`src/rtl/updown_pkg.sv`:
```
// Shared types and constants for the up/down counter sequencer.
// Holds the FSM state encoding, direction codes and a counter width helper.
package updown_pkg;

  typedef enum logic [2:0] {
    StIdle,
    StUp,
    StHoldHi,
    StDown,
    StHoldLo
  } state_e;

  localparam logic DIR_UP   = 1'b0;
  localparam logic DIR_DOWN = 1'b1;

  // Bits needed to count 0..n-1, never less than one.
  function automatic int unsigned cnt_width(input int unsigned n);
    return (n <= 1) ? 1 : $clog2(n);
  endfunction

endpackage

```
`src/rtl/tick_gen.sv`:
```
// Step prescaler: asserts tick_o while the count sits at DIV-1, then wraps.
// clr_i holds the count at zero (used while idle and on abort).
module tick_gen
  import updown_pkg::*;
#(
  parameter int unsigned DIV = 4
) (
  input  logic clk_i,
  input  logic reset_i,
  input  logic clr_i,
  output logic tick_o
);

  localparam int unsigned PreW = cnt_width(DIV);
  localparam logic [PreW-1:0] PreLast = PreW'(DIV - 1);

  logic [PreW-1:0] pre_q, pre_d;

  assign tick_o = (pre_q == PreLast);

  always_comb begin
    pre_d = tick_o ? '0 : pre_q + 1'b1;
  end

  always_ff @(posedge clk_i) begin
    if (reset_i || clr_i) begin
      pre_q <= '0;
    end else begin
      pre_q <= pre_d;
    end
  end

endmodule

```
`src/rtl/updown_sequencer.sv`:
```
// Sequences an external up/down counter: load lo, ramp to hi, dwell, ramp back, dwell, repeat.
// Keeps a registered shadow of the counter value and drives all strobes from flops.
module updown_sequencer
  import updown_pkg::*;
#(
  parameter int unsigned N    = 4,
  parameter int unsigned DIV  = 4,
  parameter int unsigned HOLD = 2
) (
  input  logic         clk_i,
  input  logic         reset_i,
  input  logic         start_i,
  input  logic         stop_i,
  input  logic [N-1:0] lo_i,
  input  logic [N-1:0] hi_i,
  output logic         cnt_en_o,
  output logic         cnt_dir_o,
  output logic         cnt_load_o,
  output logic [N-1:0] load_val_o,
  output logic [N-1:0] value_o,
  output logic         busy_o,
  output logic         cycle_done_o,
  output logic         err_o
);

  localparam int unsigned HoldW = cnt_width(HOLD);
  localparam logic [HoldW-1:0] HoldLast = HoldW'(HOLD - 1);

  state_e           state_q;
  logic [N-1:0]     lo_r_q, hi_r_q;
  logic [HoldW-1:0] hold_q;
  logic             cnt_en_q, cnt_dir_q, cnt_load_q, busy_q, cycle_done_q, err_q;
  logic [N-1:0]     load_val_q, value_q;
  logic [N-1:0]     val_inc, val_dec;
  logic             tick;
  logic             pre_clr;

  assign val_inc = value_q + 1'b1;
  assign val_dec = value_q - 1'b1;
  assign pre_clr = (state_q == StIdle) || stop_i;

  tick_gen #(
    .DIV (DIV)
  ) u_tick_gen (
    .clk_i   (clk_i),
    .reset_i (reset_i),
    .clr_i   (pre_clr),
    .tick_o  (tick)
  );

  always_ff @(posedge clk_i) begin
    if (reset_i) begin
      state_q      <= StIdle;
      lo_r_q       <= '0;
      hi_r_q       <= '0;
      hold_q       <= '0;
      cnt_en_q     <= 1'b0;
      cnt_dir_q    <= DIR_UP;
      cnt_load_q   <= 1'b0;
      load_val_q   <= '0;
      value_q      <= '0;
      busy_q       <= 1'b0;
      cycle_done_q <= 1'b0;
      err_q        <= 1'b0;
    end else begin
      cnt_en_q     <= 1'b0;
      cnt_load_q   <= 1'b0;
      cycle_done_q <= 1'b0;
      err_q        <= 1'b0;
      // stop outranks start and any coincident tick; harmless when already idle
      if (stop_i) begin
        state_q <= StIdle;
        busy_q  <= 1'b0;
      end else begin
        unique case (state_q)
          StIdle: begin
            if (start_i) begin
              if (lo_i < hi_i) begin
                lo_r_q     <= lo_i;
                hi_r_q     <= hi_i;
                cnt_load_q <= 1'b1;
                load_val_q <= lo_i;
                value_q    <= lo_i;
                cnt_dir_q  <= DIR_UP;
                busy_q     <= 1'b1;
                state_q    <= StUp;
              end else begin
                err_q <= 1'b1;
              end
            end
          end
          StUp: begin
            if (tick) begin
              cnt_en_q  <= 1'b1;
              cnt_dir_q <= DIR_UP;
              value_q   <= val_inc;
              if (val_inc == hi_r_q) begin
                hold_q  <= '0;
                state_q <= StHoldHi;
              end
            end
          end
          StDown: begin
            if (tick) begin
              cnt_en_q  <= 1'b1;
              cnt_dir_q <= DIR_DOWN;
              value_q   <= val_dec;
              if (val_dec == lo_r_q) begin
                cycle_done_q <= 1'b1;
                hold_q       <= '0;
                state_q      <= StHoldLo;
              end
            end
          end
          StHoldHi, StHoldLo: begin
            if (tick) begin
              if (hold_q == HoldLast) begin
                hold_q <= '0;
                if (state_q == StHoldHi) begin
                  cnt_dir_q <= DIR_DOWN;
                  state_q   <= StDown;
                end else begin
                  cnt_dir_q <= DIR_UP;
                  state_q   <= StUp;
                end
              end else begin
                hold_q <= hold_q + 1'b1;
              end
            end
          end
          default: state_q <= StIdle;
        endcase
      end
    end
  end

  assign cnt_en_o     = cnt_en_q;
  assign cnt_dir_o    = cnt_dir_q;
  assign cnt_load_o   = cnt_load_q;
  assign load_val_o   = load_val_q;
  assign value_o      = value_q;
  assign busy_o       = busy_q;
  assign cycle_done_o = cycle_done_q;
  assign err_o        = err_q;

endmodule

```
`config.mk`:
```
export PLATFORM = ihp-sg13g2
export DESIGN_NAME = updown_sequencer
export DESIGN_NICKNAME = d
export VERILOG_FILES = /design/src/rtl/updown_pkg.sv /design/src/rtl/tick_gen.sv /design/src/rtl/updown_sequencer.sv
export SDC_FILE = /design/constraint.sdc
export NUM_CORES = 1
export LEC_CHECK = 0
export BUFFER_PORTS_ARGS = -buffer_cell sg13g2_buf_2
export CAP_MARGIN = 10
export CORE_ASPECT_RATIO = 1.1
export CORE_MARGIN = 24
export CORE_UTILIZATION = 47
export DETAILED_ROUTE_END_ITERATION = 8
export GPL_TIMING_DRIVEN = 1
export HOLD_SLACK_MARGIN = 0.15
export PLACE_DENSITY = 0.69
export SLEW_MARGIN = 25
export SYNTH_ARGS = -nofsm -noshare
export SYNTH_HDL_FRONTEND = slang
export SYNTH_SLANG_ARGS = --single-unit
```
`constraint.sdc`:
```
create_clock -name clk_i -period 1.6 [get_ports clk_i]
set_clock_uncertainty 0.05 [all_clocks]
set_input_delay 0.32 -clock clk_i [delete_from_list [all_inputs] [get_ports clk_i]]
set_output_delay 0.32 -clock clk_i [all_outputs]
set_load 0.02 [all_outputs]
```
==> key figures, run 1 <==
Clocking
  – CTS hold repair buffers: 0
  – Number of clock sinks: 24
  – H-tree Lvls: 2
  – # resized after CTS: 0
  – CTS Buf Count: 5
  – CTS root buffer: buf_4
  – CTS max path bufs: 2
  – Worst skew pair latency: 0.19 ns
  – Clock transition at path regs: 0.05 ns
  – Setup bufs post-CTS: 0
  – CTS tree: built

Cells and area
  – Diode count: 0
  – Layout cell share with drive strength beyond 1: 16.00%
  – Area growth syn-to-layout: 14.78%
  – Final Net Count: 239
  – # fillers: 336
  – Register area: 1176 sq um
  – Area of the multi-input gates: 1366 sq um

Pwr
  – Logic gate share of total power: 10.4%
  – Power density cells: 385.7 nW/um^2
  – Leak pwr: 0.1533 uW
  – Reg power frac: 70.0%
  – Net switching fraction of the power: 16.73%
  – NetSw: 200.9 uW
  – Cell internal pwr: 999.8 uW
  – Clk pwr share: 19.6%
  – Worst ir drop on vdd: 0.003034 V

STA
  – Final setup violation count: 0
  – Worst-Margin Slew: 0.3055 ns
  – Fmax: 741.1 MHz
  – Final Critical Period: 1.349 ns
  – Final worst path period share: 84.34%
  – Max-fanout violation count: 0
  – RSZ-0062 raised after global routing: false
  – Final hold viol count: 0
  – Fin Setup TNS: 0 ns
  – Slew margin rel.: 87.82%
  – Slew Viols, Final: 0
  – Minimum hold slack: 0.2305 ns

Logic synthesis
  – Ys Warns: 1
  – Synth cell count leaders: dfrbpq_1, a21oi_1, nor2b_1
  – Sequential share of the synthesized area: 43.35%
  – Main synth FF type: dfrbpq_1
  – Top cell type's share of synthesized area: 43.35%
  – Gate count of the mapped netlist: 172
  – Post-Syn Area: 2713 sq um
  – Flops & latches, synth: 24
  – Syn avg cell area: 15.77 sq um
  – Synth cell types: 33
  – Synth area leader: dfrbpq_1
  – Most numerous cell in the Yosys netlist: dfrbpq_1
  – Synth area leaders: dfrbpq_1, xnor2_1, a21oi_1

Setup path
  – CP max FO: 8
  – CP Class: flop to flop
  – Nature of the critical path startpoint: flop
  – Worst Path Arrival: 1.37 ns
  – CP required: 1.62 ns
  – Crit path capture type: flop

Floorplan
  – CORE AREA: 5443 sq um
  – Die ar.: 15,380 sq um
  – Die span in x: 120.4 um
  – Die height: 127.7 um
  – Well Taps: 0
  – IO Pins: 26
  – Row count: 20
  – Initial core utilization: 49.83%

Route
  – DR pass1 iterations: 4
  – WL/cell: 22.99 um
  – Vias per cell: 5.880
  – DRT antenna net count: 0
  – # DRC: 0
  – Initial detailed-routing violation count: 118
  – Vias post-DR: 1,323
  – Drt total wl: 5173 um

Hold path
  – Worst hold path type: input pin to flop

GRT
  – GRT Overall Usage: 4.963%
  – Largest net degree at the start of global routing: 9
  – Global-route wire length before repair: 8380 um
  – Number of global-route vias before repair: 1,353
  – Initial antenna violation count: 0
  – GRT overflow: 0

Place
  – DP HPWL: 4231 um
  – Count of input and output buffers: 25
  – GP Congestion: 0.4909

Outcome
  – Outcome: complete, no violations

Run
  – Max_cap viols: 0
## cells by family (layout without fill, tap and decap cells)
group                  Yosys count  after routing  share of synthesized area, %
AND/OR/NAND/NOR                 79             79                         26.76
multiplexers                     7              7                         4.682
flip-flops                      24             24                         43.35
other                            1             24                        0.2676
buffers and inverters           15             45                         6.020
XOR/XNOR                        10             10                         5.351
AO/OA/AOI/OAI                   36             36                         13.57
## layout make-up
| type | count | area share [%] |
|---|---|---|
| timing repair buffer | 34 | 9.382 |
| sequential | 24 | 37.76 |
| tie | 24 | 5.594 |
| inverter | 6 | 1.049 |
| clock buffer | 5 | 2.331 |
| multi-input combinational | 132 | 43.88 |
## layout by cell type (no fill, tap or decap), types with 7 or more instances in the layout
| cell | count |
|---|---|
| nor3_1 | 11 |
| buf_1 | 9 |
| o21ai_1 | 12 |
| nand3_1 | 7 |
| mux2_1 | 7 |
| nand2b_1 | 8 |
| xnor2_1 | 9 |
| nor2_1 | 10 |
| a21oi_1 | 14 |
| buf_2 | 25 |
| tiehi | 24 |
| dfrbpq_1 | 24 |
| nor2b_1 | 13 |
## power groups by stage
stage,clock [uW],combinational (uW),sequential [uW]
final,235,125,840
after floorplan,0,83.3,853
after detailed placement,0,124,851
after CTS,243,125,840
after global routing,267,139,841
after global placement,0,121,850
## worst max-delay path, cell delays in order, from the launching register on
cell,delay [ns]
dfrbpq_1,0.24
nor3_2,0.21
nand2_2,0.12
nor2_2,0.12
a22oi_1,0.22
or3_1,0.20
a21oi_1,0.07
## final timing paths
check | from | to | slack [ns] | cells after the start
setup reg to reg | state_q[1] | value_o[0] | 0.25 | 6
setup / recovery | state_q[1] | value_o[0] | 0.25 | 6
hold / removal | reset_i | cnt_dir_o | 0.23 | 2
hold reg to reg | busy_o | busy_o | 0.24 | 2
## sequential cells by signal, summed over array words and instances (netlist names)
name and cells:
hi_r_q 4, load_val_o 4, value_o 4, state_q 3, u_tick_gen.pre_q 2, busy_o 1, cnt_dir_o 1, cnt_en_o 1
cnt_load_o 1, cycle_done_o 1, err_o 1, hold_q 1
## through the flow
stage          total power (uW)  area [sq um]  setup slack [ns]  util, %  instances
5_1_grt                    1247          3114            0.1365    57.20        225
4_1_cts                    1208          3114            0.2490    57.20        225
3_3_place_gp              970.9          3041            0.1758    55.87        220
6_report                   1201          3114            0.2506    57.20        225
2_1_floorplan             936.6          2879            0.3553        -        195
3_5_place_dp              975.3          3041            0.1084    55.87        220
## metal layers
metal	vias up	wire length, um	share of wire, %	global-route usage, %
Metal1	699	-	-	-
Metal2	576	2922	56	13.69
Metal3	48	2065	40	6.861
Metal4	0	185	3.6	0.1245
Metal5	-	0	0	0
(Power assumes the default switching activity.)
==> run 2, diff against run 1 <==
PLACE_DENSITY = 0.72   (was 0.69)
clock period = 1.13 ns   (was 1.6 ns; I/O delays follow)
==> key figures, run 2 (same netlist as run 1, synthesis figures left out) <==
Place
  – Dpl cells: 258
  – Placed Instance Area: 3329 sq um
  – DP Worst Slack: -0.2142 ns
  – DP HPWL: 4802 um
  – Count of input and output buffers: 25
  – GP Congestion: 0.4864

Setup path
  – CP max FO: 8
  – Worst R2R End: value_o[0]
  – Worst Path Arrival: 1.21 ns
  – CP Class: flop to flop
  – Crit path capture type: flop
  – Reg2Reg Depth: 7
  – Peak per-stage delay on the critical path: 0.22 ns
  – Setup slack on the worst flop-to-flop path: -0.06 ns
  – CP required: 1.15 ns
  – CP startpoint: u_tick_gen.pre_q[1]
  – FF-to-FF Start: u_tick_gen.pre_q[1]
  – Slowest library cell on the worst path: dfrbpq_1
  – Nature of the critical path startpoint: flop
  – CP Cell Sequence: nand2_1 > buf_1 > nor2_1 > a22oi_1 > buf_2 > or3_1 > a21oi_1

Hold path
  – Min-Delay Endpoint: err_o
  – Hold depth: 4
  – Worst hold path type: input pin to flop
  – Hold Crit Start: start_i

Floorplan
  – Row count: 20
  – IO Pins: 26
  – Die span in x: 120.4 um
  – Die ar.: 15,380 sq um
  – Initial core utilization: 49.83%
  – CORE AREA: 5443 sq um
  – Well Taps: 0
  – Die height: 127.7 um

Cells and area
  – Area growth syn-to-layout: 35.05%
  – Layout cell share with drive strength beyond 1: 22.02%
  – Diode count: 0
  – Fin area: 3663 sq um
  – # fillers: 276
  – Commonest non-fill, non-tap cell in the layout: buf_1
  – Final Net Count: 288
  – Most frequent cells in the layout: buf_1, buf_2, tiehi
  – Non-filler instance count after layout: 277

Pwr
  – Power density cells: 495.7 nW/um^2
  – Cell internal pwr: 1495 uW
  – Logic gate share of total power: 13.8%
  – Worst ir drop on vdd: 0.01207 V
  – Clk pwr share: 20.8%
  – Reg power frac: 65.4%
  – Net switching fraction of the power: 17.68%
  – Leak pwr: 0.1328 uW
  – NetSw: 321.0 uW

Route
  – Routed Metal2 length: 3573 um
  – Metal4 wire length: 347 um
  – DRT antenna net count: 0
  – Metal3 routed wirelength: 2172 um
  – Vias per cell: 5.628
  – Initial detailed-routing violation count: 106
  – WL/cell: 22.07 um
  – # DRC: 0
  – DR pass1 iterations: 4
  – Drt total wl: 6113 um
  – Vias post-DR: 1,559

Clocking
  – Worst skew pair latency: 0.19 ns
  – Clock transition at path regs: 0.05 ns
  – H-tree Lvls: 2
  – Number of clock sinks: 24
  – CTS max path bufs: 2
  – CTS tree: built
  – CTS root buffer: buf_4
  – CTS Buf Count: 5

Outcome
  – Outcome: finished, violations left
  – Failing checks: negative setup slack

STA
  – Final hold viol count: 0
  – Final setup margin: -0.06029 ns
  – Worst-Margin Slew: 0.2086 ns
  – Fin Setup TNS: -0.3075 ns
  – Slew margin rel.: 91.68%
  – Final worst path period share: 105.3%
  – RSZ-0062 raised after global routing: true
  – Final Critical Period: 1.190 ns
  – Slew Viols, Final: 0
  – Final setup violation count: 15
  – Fmax: 840.1 MHz
  – Max-fanout violation count: 0

GRT
  – GRT Overall Usage: 5.559%
  – GRT overflow: 0
  – Global-route wire length before repair: 9360 um
  – Largest net degree at the start of global routing: 9
  – Number of global-route vias before repair: 1,498
  – Initial antenna violation count: 0

Run
  – Max_cap viols: 0
-- run 2: cell types whose count changed in the layout (fill, tap and decap cells not counted), moves of 3 or more --
cell	change
nor2b_2	+3
buf_2	+6
nor2b_1	-3
dfrbpq_1	-4
dfrbpq_2	+4
buf_1	+39
buf_8	+3
-- run 2: how the worst max path moves through the flow --
stage                    end  cells after the start  slack, ns
6_report          value_o[0]                      7      -0.06
4_1_cts           state_q[1]                      6      -0.05
2_1_floorplan  load_val_o[0]                      7      -0.02
5_1_grt           value_o[0]                      7      -0.16
3_5_place_dp      value_o[2]                      8      -0.21
3_3_place_gp       cnt_dir_o                      7      -0.13
-- run 2: per-layer routing --
metal | global-route usage, % | vias up | share of wire, %
Metal1 | - | 807 | -
Metal2 | 15.94 | 687 | 58
Metal3 | 7.336 | 63 | 36
Metal4 | 0 | 2 | 5.7
Metal5 | 0 | - | 0.31
-- run 2: worst max-delay path: cells and delay by family, from the launching register on --
family	cells	cell delay (ns)
and+or+nand+nor	3	0.35
DFF	1	0.22
AOI/OAI and AO/OA	2	0.18
buffers and inverters	2	0.27
-- run 2: timing repair --
| action | 4_1_cts | 5_1_grt |
|---|---|---|
| hold buffers | 1 | 0 |
| endpoints found under the setup margin | 14 | 18 |
| gates resized for setup | 5 | 15 |
| setup buffers | 5 | 5 |
| pin swaps | 10 | 11 |
| hold endpoints to repair | 1 | 0 |
-- run 2: power by group through the flow --
stage               sequential (uW)  combinational (uW)  clock [uW]
floorplan                      1210                 118           0
global placement               1200                 201           0
detailed placement             1200                 206           0
CTS                            1190                 224         392
global route                   1190                 273         423
finish                         1190                 250         378
-- run 2: per-stage QoR --
| step | hold WS [ns] | utilization (%) | power [uW] |
|---|---|---|---|
| 2_1_floorplan | 0.2279 | - | 1327 |
| 3_3_place_gp | 0.2237 | 61.17 | 1402 |
| 3_5_place_dp | 0.2440 | 61.17 | 1408 |
| 4_1_cts | 0.2282 | 64.80 | 1802 |
| 5_1_grt | 0.2288 | 67.30 | 1884 |
| 6_report | 0.2410 | 67.30 | 1816 |
-- run 2: cell type report --
type	count	area, sq um	share of cell area (%)
clock buffer	8	94.35	2.576
tie	24	174.2	4.755
multi-input combinational	132	1410	38.48
timing repair buffer	83	769.3	21.00
sequential	24	1183	32.29
inverter	6	32.66	0.8915
